### config.mk
export PLATFORM = ihp-sg13g2
export DESIGN_NAME = q2_panel_ctrl
export DESIGN_NICKNAME = d
export VERILOG_FILES = /design/src/rtl/q2_panel_ctrl.sv
export SDC_FILE = /design/constraint.sdc
export NUM_CORES = 1
export LEC_CHECK = 0
export ABC_AREA = 1
export BUFFER_PORTS_ARGS = -buffer_cell sg13g2_buf_2
export CORE_MARGIN = 18
export CORE_UTILIZATION = 62
export DETAILED_ROUTE_END_ITERATION = 6
export PLACE_DENSITY = 0.86
export SETUP_SLACK_MARGIN = 0.5
export SYNTH_ARGS = -nofsm -noshare
export SYNTH_HDL_FRONTEND = slang
export SYNTH_SLANG_ARGS = --single-unit
export TNS_END_PERCENT = 1
### constraint.sdc
create_clock -name clk -period 2.5 [get_ports clk]
set_input_delay 0.375 -clock clk [delete_from_list [all_inputs] [get_ports clk]]
set_output_delay 0.375 -clock clk [all_outputs]
set_load 0.005 [all_outputs]
### src/rtl/q2_panel_ctrl.sv
// Front-panel controller for the q2 core: synchronizes and debounces switches and buttons,
// then turns accepted presses into one-cycle command pulses with lockout, priority and auto-repeat.
module q2_panel_ctrl #(
  parameter int WIDTH        = 12,
  parameter int DEBOUNCE     = 16,
  parameter int REPEAT_DELAY = 0,
  parameter int REPEAT_RATE  = 1024,
  parameter int CNT_WIDTH    = 32
) (
  input  logic                 clk,
  input  logic                 rst,
  input  logic [WIDTH-1:0]     sw_raw,
  input  logic                 incp_raw,
  input  logic                 dep_raw,
  input  logic                 start_raw,
  input  logic                 stop_raw,
  input  logic                 run,
  output logic [WIDTH-1:0]     sw,
  output logic                 incp,
  output logic                 dep,
  output logic                 start,
  output logic                 stop,
  output logic                 halted,
  output logic [CNT_WIDTH-1:0] run_cycles
);

  localparam int DB_W    = $clog2(DEBOUNCE + 1);
  localparam int REP_MAX = (REPEAT_DELAY > REPEAT_RATE) ? REPEAT_DELAY : REPEAT_RATE;
  localparam int REP_W   = (REP_MAX > 1) ? $clog2(REP_MAX + 1) : 1;
  localparam bit REP_EN  = (REPEAT_DELAY > 0);

  localparam logic [DB_W-1:0]  DB_LAST  = DB_W'(DEBOUNCE - 1);
  localparam logic [REP_W-1:0] DELAY_M1 = REP_W'((REPEAT_DELAY > 0) ? REPEAT_DELAY - 1 : 0);
  localparam logic [REP_W-1:0] RATE_M1  = REP_W'(REPEAT_RATE - 1);

  // Button bit order everywhere: [0]=incp [1]=dep [2]=start [3]=stop
  logic [3:0] btn_raw;
  assign btn_raw = {stop_raw, start_raw, dep_raw, incp_raw};

  logic [3:0]             bs1_q, bs1_d, bs2_q, bs2_d;
  logic [3:0]             stable_q, stable_d, prev_q, prev_d, armed_q, armed_d;
  logic [3:0][DB_W-1:0]   bcnt_q, bcnt_d;
  logic [1:0]             valid_q, valid_d;
  logic [WIDTH-1:0]       ss1_q, ss1_d, ss2_q, ss2_d;
  logic [WIDTH-1:0]       sw_q, sw_d, sw_cand_q, sw_cand_d;
  logic [DB_W-1:0]        sw_cnt_q, sw_cnt_d;
  logic                   rep_on_q, rep_on_d, rep_rate_q, rep_rate_d;
  logic [REP_W-1:0]       rep_cnt_q, rep_cnt_d;
  logic [3:0]             pulse_q, pulse_d;
  logic                   run_q, run_d, run_prev_q, run_prev_d, halted_q, halted_d;
  logic [CNT_WIDTH-1:0]   run_cycles_q, run_cycles_d;

  logic [3:0]             cand;
  logic [REP_W-1:0]       rep_target;
  logic                   rep_fire;

  always_comb begin
    // NOTE: every signal gets a default before any branch so no path leaves it unassigned (no latches).
    bs1_d        = btn_raw;
    bs2_d        = bs1_q;
    ss1_d        = sw_raw;
    ss2_d        = ss1_q;
    stable_d     = stable_q;
    bcnt_d       = bcnt_q;
    prev_d       = stable_q;
    valid_d      = {valid_q[0], 1'b1};
    sw_d         = sw_q;
    sw_cand_d    = sw_cand_q;
    sw_cnt_d     = sw_cnt_q;
    rep_on_d     = 1'b0;
    rep_rate_d   = 1'b0;
    rep_cnt_d    = '0;
    pulse_d      = '0;
    run_d        = run;
    run_prev_d   = run_q;
    halted_d     = run_prev_q & ~run_q;
    run_cycles_d = run_cycles_q;

    for (int b = 0; b < 4; b++) begin
      if (bs2_q[b] == stable_q[b]) begin
        bcnt_d[b] = '0;
      end else if (bcnt_q[b] == DB_LAST) begin
        stable_d[b] = bs2_q[b];
        bcnt_d[b]   = '0;
      end else begin
        bcnt_d[b] = bcnt_q[b] + 1'b1;
      end
    end

    // Arm only once the synchronizers hold real post-reset samples showing the button released.
    armed_d = armed_q | ({4{valid_q[1]}} & ~bs2_q & ~stable_q);

    if (ss2_q != sw_cand_q) begin
      sw_cand_d = ss2_q;
      sw_cnt_d  = '0;
    end else if (sw_cand_q == sw_q) begin
      sw_cnt_d = '0;
    end else if (sw_cnt_q == DB_LAST) begin
      sw_d     = sw_cand_q;
      sw_cnt_d = '0;
    end else begin
      sw_cnt_d = sw_cnt_q + 1'b1;
    end

    rep_target = rep_rate_q ? RATE_M1 : DELAY_M1;
    rep_fire   = REP_EN && rep_on_q && stable_q[0] && !run && (rep_cnt_q == rep_target);

    cand    = armed_q & stable_q & ~prev_q;
    cand[0] = cand[0] | rep_fire;
    if (run) cand[2:0] = 3'b000;

    if      (cand[3]) pulse_d = 4'b1000;
    else if (cand[2]) pulse_d = 4'b0100;
    else if (cand[1]) pulse_d = 4'b0010;
    else if (cand[0]) pulse_d = 4'b0001;

    // The repeat timer restarts from every issued incp pulse; first target is the delay, then the rate.
    if (pulse_d[0]) begin
      rep_on_d   = REP_EN;
      rep_rate_d = rep_fire;
    end else if (rep_on_q && stable_q[0] && !run && !(|pulse_d[3:1])) begin
      rep_on_d   = 1'b1;
      rep_rate_d = rep_rate_q;
      rep_cnt_d  = rep_cnt_q + 1'b1;
    end

    if (pulse_d[2]) begin
      run_cycles_d = '0;
    end else if (run && (run_cycles_q != {CNT_WIDTH{1'b1}})) begin
      run_cycles_d = run_cycles_q + 1'b1;
    end
  end

  // NOTE: sequential state uses non-blocking assignments so every flop samples pre-edge values.
  always_ff @(posedge clk) begin
    if (rst) begin
      bs1_q        <= '0;
      bs2_q        <= '0;
      ss1_q        <= '0;
      ss2_q        <= '0;
      stable_q     <= '0;
      bcnt_q       <= '0;
      prev_q       <= '0;
      armed_q      <= '0;
      valid_q      <= '0;
      sw_q         <= '0;
      sw_cand_q    <= '0;
      sw_cnt_q     <= '0;
      rep_on_q     <= 1'b0;
      rep_rate_q   <= 1'b0;
      rep_cnt_q    <= '0;
      pulse_q      <= '0;
      run_q        <= 1'b0;
      run_prev_q   <= 1'b0;
      halted_q     <= 1'b0;
      run_cycles_q <= '0;
    end else begin
      bs1_q        <= bs1_d;
      bs2_q        <= bs2_d;
      ss1_q        <= ss1_d;
      ss2_q        <= ss2_d;
      stable_q     <= stable_d;
      bcnt_q       <= bcnt_d;
      prev_q       <= prev_d;
      armed_q      <= armed_d;
      valid_q      <= valid_d;
      sw_q         <= sw_d;
      sw_cand_q    <= sw_cand_d;
      sw_cnt_q     <= sw_cnt_d;
      rep_on_q     <= rep_on_d;
      rep_rate_q   <= rep_rate_d;
      rep_cnt_q    <= rep_cnt_d;
      pulse_q      <= pulse_d;
      run_q        <= run_d;
      run_prev_q   <= run_prev_d;
      halted_q     <= halted_d;
      run_cycles_q <= run_cycles_d;
    end
  end

  assign sw         = sw_q;
  assign incp       = pulse_q[0];
  assign dep        = pulse_q[1];
  assign start      = pulse_q[2];
  assign stop       = pulse_q[3];
  assign halted     = halted_q;
  assign run_cycles = run_cycles_q;

endmodule

==> results of run 1 <==
[synthesized netlist by cell type (all sizes together), types with 6 or more instances]
library cell  instances
a21oi                34
buf                  18
dfrbpq              134
inv                  86
nand2                59
nand3                 9
nand3b                6
nand4                 9
nor2                 88
nor2b                55
nor3                 45
o21ai                18
xnor2                12
xor2                  9
[registers in the layout (all words and copies together) (netlist names), 5 cells and up]
register	cells
sw_cnt_q	5
run_cycles	32
ss2_q	12
ss1_q	12
sw_cand_q	12
sw	12
bcnt_q	20
[area by class of cell]
cell class | instances | share of cell area, %
Inverter | 86 | 3.60
Clock inverter | 6 | 0.249
Tie cell | 134 | 7.42
Multi-Input combinational cell | 363 | 26.3
Sequential cell | 134 | 50.1
Clock buffer | 49 | 6.53
Timing Repair Buffer | 89 | 5.85
[routing by layer]
layer	track usage, %	part of all wire (%)	up-vias
Metal1	-	-	2391
Metal5	0	0	-
Metal2	24.0	58	1882
Metal3	11.9	39	88
Metal4	0.277	3.0	0
[power groups by stage]
stage | combinational (mW) | sequential [mW] | clock [mW]
after floorplan | 0.0867 | 2.98 | 0
after global placement | 0.110 | 2.98 | 0
after detailed placement | 0.113 | 2.99 | 0
after CTS | 0.114 | 2.95 | 1.57
after global routing | 0.135 | 2.95 | 1.68
final | 0.119 | 2.95 | 1.55
[logic make-up (layout without fill, tap and decap cells)]
| group | count (synthesis) | count (layout) | share of synthesized area (%) |
|---|---|---|---|
| AND/OR/NAND/NOR | 285 | 285 | 24.5 |
| other | 1 | 134 | 0.0682 |
| AO/OA/AOI/OAI | 57 | 57 | 5.05 |
| XOR/XNOR | 21 | 21 | 2.86 |
| buffers and inverters | 104 | 230 | 5.88 |
| flip-flops | 134 | 134 | 61.7 |
[stage by stage]
step           instances  cell area [µm²]  total power [mW]  utilization [%]
2_1_floorplan        735            11600              3.07                -
6_report             861            13100              4.62             78.1
3_5_place_dp         806            12200              3.10             72.8
4_1_cts              861            13100              4.63             78.1
5_1_grt              861            13100              4.77             78.1
3_3_place_gp         806            12200              3.09             72.8
[worst max path at each step]
stage / endpoint / slack (ns) / startpoint / cells after the start
after detailed placement: run_cycles[4] / 0.80 / run_cycles[0] / 11
after floorplan: run_cycles[8] / 1.12 / run_cycles[0] / 12
after CTS: run_cycles[4] / 0.74 / run_cycles[7] / 11
after global placement: run_cycles[1] / 0.89 / run_cycles[0] / 12
after global routing: run_cycles[4] / 0.53 / run_cycles[7] / 11
final: run_cycles[4] / 0.70 / run_cycles[7] / 11
==> results.cfg, run 1 <==
[synthesis]
ys_ff_latch = 134
yosysWarnings = 1
yosys.area.top_type = dfrbpq_1
avgSynthCellArea_um2 = 17.7
synth_area_mm2 = 0.0106
ys_seq_area_share_pct = 61.7
synth_cells = 602
yosysUniqueCellTypes = 28
yosys.area.top_type_share_pct = 61.7
ys_dominant_reg_cell = dfrbpq_1
synthTopCellsByArea = dfrbpq_1 (62%), nor2_1 (4.6%), nor2b_1 (4.3%)

[setup_path]
cp_slowest_stage_delay_ns = 0.23
rr_startpoint = run_cycles[7]
critPathMaxFanout = 8
critPathArrivalTime_ns = 2.10
startpoint_type = register
cp_slowest_cell = buf_1
r2r_end = run_cycles[4]
crit_family = simple AND/OR/NAND/NOR gates
endpoint_kind = register
path_cells = nand2_1, nor2b_1, nand2_1, nor2_2, nand3_1, nor3_2, nand3_1, nand2_2, buf_1, nor3_1, nor3_1
setup.worst_path.class = register to register
path_buf_inv = 1
reg2reg_depth = 11
crit_required_ns = 2.80
worst-r2r-setup-slack_ns = 0.70

[finish]
multiInputGateArea_mm2 = 0.00344
fillers = 702
regArea_mm2 = 0.00656
drive_gt1_share_pct = 19.6
num_antenna_cells = 0
final_cell_mix = dfrbpq_1 (134), tiehi (134), inv_1 (90)
syn_to_final_growth_pct = 23.2
final_nets = 876

[clock_tree]
cts-resized-gates = 0
cts_buffers = 49
clk_latency_ns = 0.43
h-tree-depth = 5
clk_pin_slew_ns = 0.04
cts_setup_buffers = 0
hold_buffers = 0
cts_buffer_depth = 3
cts_tree = built
cts_root_buffer = buf_4
cts_num_sinks = 134

[power_and_ir_drop]
power_frac_comb_pct = 2.6
switching_share_pct = 14.7
pwr-share-clk_pct = 33.5
power_leakage_nw = 302
irDropWorstVdd_mv = 22.8
power_density_mw_per_mm2 = 353
p_sw_uw = 681
intPower_mw = 3.94
pwr-share-seq_pct = 63.9

[route]
post_drt_wl_per_cell_um = 19.8
metal3WireLength_mm = 6.66
antenna_left = 0
drtIter0Drc = 186
route.metal4.wl_um = 518
drt-pass1-iter-count = 4
drt_wl_total_mm = 17.0
post-route-drc-count = 0
wirelength_metal2_mm = 9.83
vias = 4361
viasPerCell = 5.07

[placement]
dpl.hpwl_mm = 12.8
gp_congestion = 0.512
place_ws_ns = 0.802
port_buffers = 67

[timing]
timing.slew.headroom_pct = 90.4
tightest_slew_ns = 0.241
layout_min_cycle_time_ns = 1.80
timing.final.crit_share_pct = 72.0
holdWs_ns = 0.0957
clock_skew_ns = 0.0141
tns_ns = 0
setup_slack_ns = 0.701
slew_violations = 0
fanout_violations = 1
rsz0062_at_grt = no
setup_viol = 0
final-hold-violation-count = 0
clock.fmax_mhz = 556

[min_path]
holdPathEnd = ss1_q[2]
worstHoldPathType = input port to register
hold_start = sw_raw[2]
hold_depth = 2

[run_status]
status = finished, violations left
violations = max-fanout violations

[floorplan]
dieHeight_um = 167
start_util_pct = 63.4
fp-row-count = 34
die-area_mm2 = 0.0279
die_x_um = 167
tap_cells = 0
ios = 68
core-area_mm2 = 0.0168

[global_route]
grt_max_degree = 17
gr-total-overflow = 0
grt.total_usage_pct = 8.67
grt_pass1_vias = 4526
antenna_found_initial = 0
grt_pass1_wl_mm = 28.3

[run]
max-cap-violations = 0
Power figures use the tool's default switching activity.
==> inputs of run 2 (changes only) <==
--- a/config.mk
+++ b/config.mk
@@ -5,12 +5,12 @@
 export SDC_FILE = /design/constraint.sdc
 export NUM_CORES = 1
 export LEC_CHECK = 0
-export ABC_AREA = 1
+export ABC_AREA = 0
 export BUFFER_PORTS_ARGS = -buffer_cell sg13g2_buf_2
 export CORE_MARGIN = 18
-export CORE_UTILIZATION = 62
+export CORE_UTILIZATION = 58
 export DETAILED_ROUTE_END_ITERATION = 6
-export PLACE_DENSITY = 0.86
+export PLACE_DENSITY = 0.81
 export SETUP_SLACK_MARGIN = 0.5
 export SYNTH_ARGS = -nofsm -noshare
 export SYNTH_HDL_FRONTEND = slang
==> constraint.sdc (replaced) <==
create_clock -name clk -period 1.9 [get_ports clk]
set_input_delay 0.285 -clock clk [delete_from_list [all_inputs] [get_ports clk]]
set_output_delay 0.285 -clock clk [all_outputs]
set_load 0.005 [all_outputs]
==> results.cfg, run 2 <==
[run_status]
status = finished, violations left
violations = max-fanout violations

[setup_path]
critPathMaxFanout = 5
reg2reg_depth = 8
r2r_end = sw[10]
rr_startpoint = sw_cand_q[3]
crit_start = sw_cand_q[3]
endpoint_kind = register
crit_end = sw[10]
startpoint_type = register
setup.worst_path.class = register to register
worst-r2r-setup-slack_ns = 0.51
critPathArrivalTime_ns = 1.69
crit_required_ns = 2.19

[timing]
timing.slew.headroom_pct = 88.8
holdWs_ns = 0.0665
fanout_violations = 1
rsz0062_at_grt = yes
timing.final.crit_share_pct = 73.4
clock_skew_ns = 0.00778
setup_viol = 0
tightest_slew_ns = 0.280
final-hold-violation-count = 0
layout_min_cycle_time_ns = 1.39
slew_violations = 0
tns_ns = 0
clock.fmax_mhz = 717

[synthesis]
ys_dominant_reg_cell = dfrbpq_1
synth_area_mm2 = 0.0107
synth_most_common_cell = dfrbpq_1
yosysWarnings = 1
yosys.area.top_type_share_pct = 61.2
yosys.area.top_type = dfrbpq_1
synth_cells = 559
avgSynthCellArea_um2 = 19.2
yosysUniqueCellTypes = 29
synthTopCellsByArea = dfrbpq_1 (61%), nor2b_1 (4.5%), nor2_1 (3.6%)
ys_seq_area_share_pct = 61.2
ys_top_cells_by_count = dfrbpq_1 (134), nor2_1 (53), nor2b_1 (53)
ys_ff_latch = 134

[route]
wirelength_metal2_mm = 10.4
post_drt_wl_per_cell_um = 21.9
route.metal4.wl_um = 788
vias = 4690
drt_wl_total_mm = 18.6
post-route-drc-count = 0
drt-pass1-iter-count = 4
metal3WireLength_mm = 7.37
drtIter0Drc = 300
antenna_left = 0
viasPerCell = 5.54

[global_route]
grt_pass1_vias = 4667
antenna_found_initial = 0
grt_max_degree = 17
gr-total-overflow = 0
grt_pass1_wl_mm = 29.3
grt.total_usage_pct = 8.54

[power_and_ir_drop]
power_density_mw_per_mm2 = 450
power_leakage_nw = 356
irDropWorstVdd_mv = 16.6
total_power_mw = 6.13

[floorplan]
die_x_um = 172
tap_cells = 0
ios = 68
fp-row-count = 35
die-area_mm2 = 0.0296
dieHeight_um = 172
start_util_pct = 59.9
core-area_mm2 = 0.0179

[clock_tree]
cts_root_buffer = buf_4
cts_tree = built
cts_buffer_depth = 3
clk_latency_ns = 0.42
clk_pin_slew_ns = 0.04
h-tree-depth = 5
cts_buffers = 49
cts_num_sinks = 134

[placement]
gp_congestion = 0.493
dpl.hpwl_mm = 13.1
port_buffers = 67

[finish]
drive_gt1_share_pct = 15.8
largest_register_ffs = 32
mostFrequentLayoutCell = tiehi
num_antenna_cells = 0
final_nets = 862
syn_to_final_growth_pct = 27.0
final_cell_mix = tiehi (134), dfrbpq_1 (133), buf_2 (74)

[run]
max-cap-violations = 0

[min_path]
hold_depth = 2
worstHoldPathType = input port to register
[run 2: cell count changes in the layout (fill, tap and decap cells not counted), sizes merged, moves of 23 or more]
cell	change
inv	-71
nor2	-35
nand2	-34
nor3	-32
buf	+25
nand4	+23
[run 2: cell families after synthesis]
group / synth area share [%]
compound gates: 6.31
simple gates: 22.2
buf+inv: 2.84
flops: 61.2
other cells: 0.0676
xor+xnor: 7.04
mux: 0.338
[run 2: critical path: stages, from the launching register on]
cell,delay [ns]
dfrbpq_1,0.23
xnor2_1,0.11
nand4_1,0.20
buf_1,0.13
nor3_2,0.16
buf_1,0.11
buf_1,0.07
nand4_1,0.14
a21oi_1,0.11
[run 2: worst min-delay path by stage]
stage                     startpoint          to  slack, ns
after floorplan           run_prev_d      halted       0.23
after global placement    run_prev_d      halted       0.23
after detailed placement  run_prev_d      halted       0.23
after CTS                  sw_raw[9]    ss1_q[9]      0.003
after global routing             rst  run_prev_q       0.05
final                            rst  run_prev_q       0.07
[run 2: through the flow]
| step | cell area [µm²] | utilization [%] | instances | setup WS (ns) |
|---|---|---|---|---|
| after floorplan | 11700 | - | 692 | 0.628 |
| after global placement | 12300 | 68.6 | 758 | 0.365 |
| after detailed placement | 12300 | 68.6 | 758 | 0.280 |
| after CTS | 13400 | 75.0 | 829 | 0.465 |
| after global routing | 13600 | 76.1 | 847 | 0.421 |
| final | 13600 | 76.1 | 847 | 0.506 |
[run 2: area by class of cell]
cell class | instances | area [µm²]
Clock buffer | 49 | 856
Clock inverter | 6 | 32.7
Fill cell | 716 | 4280
Inverter | 15 | 81.6
Multi-Input combinational cell | 379 | 3870
Sequential cell | 134 | 6570
Tie cell | 134 | 973
Timing Repair Buffer | 130 | 1250
[run 2: per-layer routing]
metal	global-route usage [%]	up-vias	part of all wire, %
Metal1	-	2466	-
Metal2	23.1	2067	56
Metal3	12.0	157	40
Metal4	0.355	0	4.2
Metal5	0	-	0
[run 2: where the power goes]
group / internal (mW) / switching (mW)
registers: 3.87 / 0.0223
clock network: 1.26 / 0.780
logic: 0.0858 / 0.117
total: 5.21 / 0.919
[run 2: timing repair]
action                                  4_1_cts  5_1_grt
hold buffers                                 13        3
endpoints found under the setup margin       23       39
setup buffers                                 3       15
gates resized for setup                       2        6
pin swaps                                     2       10
hold endpoints to repair                     13        3
==> inputs of run 3 (changes only) <==
--- a/config.mk
+++ b/config.mk
@@ -5,7 +5,7 @@
 export SDC_FILE = /design/constraint.sdc
 export NUM_CORES = 1
 export LEC_CHECK = 0
-export ABC_AREA = 0
+export ABC_AREA = 1
 export BUFFER_PORTS_ARGS = -buffer_cell sg13g2_buf_2
 export CORE_MARGIN = 18
 export CORE_UTILIZATION = 58
==> constraint.sdc (replaced) <==
create_clock -name clk -period 1.4 [get_ports clk]
set_input_delay 0.21 -clock clk [delete_from_list [all_inputs] [get_ports clk]]
set_output_delay 0.21 -clock clk [all_outputs]
set_load 0.005 [all_outputs]
==> results.cfg, run 3 (same netlist as run 1, synthesis figures left out) <==
[run_status]
status = finished, violations left
violations = max-fanout violations

[timing]
tightest_slew_ns = 0.263
rsz0062_at_grt = yes
clock_skew_ns = 0.0146
slew_violations = 0
setup_viol = 0
timing.slew.headroom_pct = 89.5
final-hold-violation-count = 0
clock.fmax_mhz = 725
layout_min_cycle_time_ns = 1.38
timing.final.crit_share_pct = 98.5
fanout_violations = 1

[finish]
fin_util_pct = 80.0
drive_gt1_share_pct = 31.5
final_nets = 928
postLayoutCellArea_mm2 = 0.0143
largest_register_ffs = 32
num_antenna_cells = 0
final_cell_mix = tiehi (134), dfrbpq_1 (86), inv_1 (83)
fillers = 653
syn_to_final_growth_pct = 34.1
mostFrequentLayoutCell = tiehi

[clock_tree]
cts_buffer_depth = 3
cts_buffers = 49
clk_pin_slew_ns = 0.04
cts_tree = built
cts_num_sinks = 134
clk_latency_ns = 0.43
h-tree-depth = 5
cts_root_buffer = buf_4

[power_and_ir_drop]
power_leakage_nw = 333
irDropWorstVdd_mv = 6.64
power_density_mw_per_mm2 = 584

[run]
max-cap-violations = 0

[floorplan]
die_x_um = 171
dieHeight_um = 171
fp-row-count = 35
core-area_mm2 = 0.0178
tap_cells = 0
start_util_pct = 59.6
die-area_mm2 = 0.0294
ios = 68

[route]
post_drt_wl_per_cell_um = 19.9
drt_wl_total_mm = 18.2
post-route-drc-count = 0
drtIter0Drc = 180
drt-pass1-iter-count = 4
antenna_left = 0
vias = 4582
viasPerCell = 5.02

[setup_path]
reg2reg_depth = 10
crit_required_ns = 1.71
path_cells = nand3_1, nor3_2, nand3_1, nor3_2, nand3_1, nand2_2, buf_2, nor2_2, and2_1, nor3_2
setup.worst_path.class = register to register
path_buf_inv = 1
critPathMaxFanout = 6
endpoint_kind = register
crit_family = simple AND/OR/NAND/NOR gates
startpoint_type = register
cp_slowest_cell = dfrbpq_1
rr_startpoint = run_cycles[12]
worst-r2r-setup-slack_ns = 0.02
r2r_end = run_cycles[11]
critPathArrivalTime_ns = 1.69
cp_slowest_stage_delay_ns = 0.21

[min_path]
hold_depth = 3
holdPathEnd = run_prev_d
worstHoldPathType = input port to register
hold_start = run

[global_route]
grt_max_degree = 17
grt_pass1_wl_mm = 28.1
grt_pass1_vias = 4630
gr-total-overflow = 0
antenna_found_initial = 0
grt.total_usage_pct = 8.25

[placement]
port_buffers = 67
place_area_mm2 = 0.0124
gp_congestion = 0.504
dpl.hpwl_mm = 12.4
run 3: cell count changes in the layout (fill, tap and decap cells not counted), moves of 20 or more:
cell | before | now
inv_1 | 21 | 83
dfrbpq_2 | 1 | 48
nand2_2 | 0 | 20
nand4_1 | 32 | 9
nor2_2 | 0 | 34
dfrbpq_1 | 133 | 86
nor3_2 | 2 | 25
run 3: through the flow:
step	TNS, ns	hold WS [ns]	setup slack [ns]	power, mW	cells
2_1_floorplan	0	0.226	0.0190	5.48	735
3_3_place_gp	0	0.233	0.0616	5.53	831
3_5_place_dp	-0.446	0.240	-0.0746	5.54	831
4_1_cts	0	0.00926	0.0431	8.32	911
5_1_grt	-1.64	0.0297	-0.101	8.60	913
6_report	0	0.0398	0.0206	8.33	913
run 3: worst max path at each step:
stage / endpoint / depth (start not counted) / from / slack [ns]
floorplan: run_cycles[8] / 12 / run_cycles[0] / 0.02
CTS: run_cycles[11] / 12 / run_cycles[5] / 0.04
detailed placement: run_cycles[0] / 11 / run_cycles[1] / -0.07
global route: run_cycles[27] / 9 / run_cycles[12] / -0.10
global placement: run_cycles[1] / 12 / run_cycles[1] / 0.06
finish: run_cycles[11] / 10 / run_cycles[12] / 0.02
run 3: cell type report:
class	count	area [µm²]	share of cell area [%]
clock buffers	49	856	6.00
tie cells	134	973	6.81
clock inverters	6	32.7	0.229
flip-flops and latches	134	6650	46.6
inverters	86	484	3.39
repair buffers	141	1630	11.4
multi-input cells	363	3650	25.6
run 3: report_power, final:
part	switching [mW]	total [mW]	internal, mW
logic	0.150	0.272	0.122
clock network	1.07	2.78	1.71
registers	0.0247	5.28	5.26
run 3: routing by layer:
layer / global-route usage [%] / up-vias / wire (µm)
Metal1: - / 2487 / -
Metal2: 22.7 / 2013 / 10900
Metal4: 0 / 0 / 387
Metal3: 11.6 / 82 / 6880
Metal5: 0 / - / 0
run 3: timing repair:
| item | in CTS | in global routing |
|---|---|---|
| gates resized for setup | 5 | 126 |
| pin swaps | 2 | 38 |
| hold buffers | 19 | 1 |
| endpoints found under the setup margin | 101 | 113 |
| hold endpoints to repair | 17 | 1 |
| setup buffers | 6 | 1 |
run 3: worst register-to-register path, stage by stage, from the launching register on:
cell and delay, ns:
dfrbpq_1 0.21, nand3_1 0.15, nor3_2 0.12, nand3_1 0.14, nor3_2 0.11, nand3_1 0.12, nand2_2 0.13, buf_2 0.11
nor2_2 0.04, and2_1 0.08, nor3_2 0.06
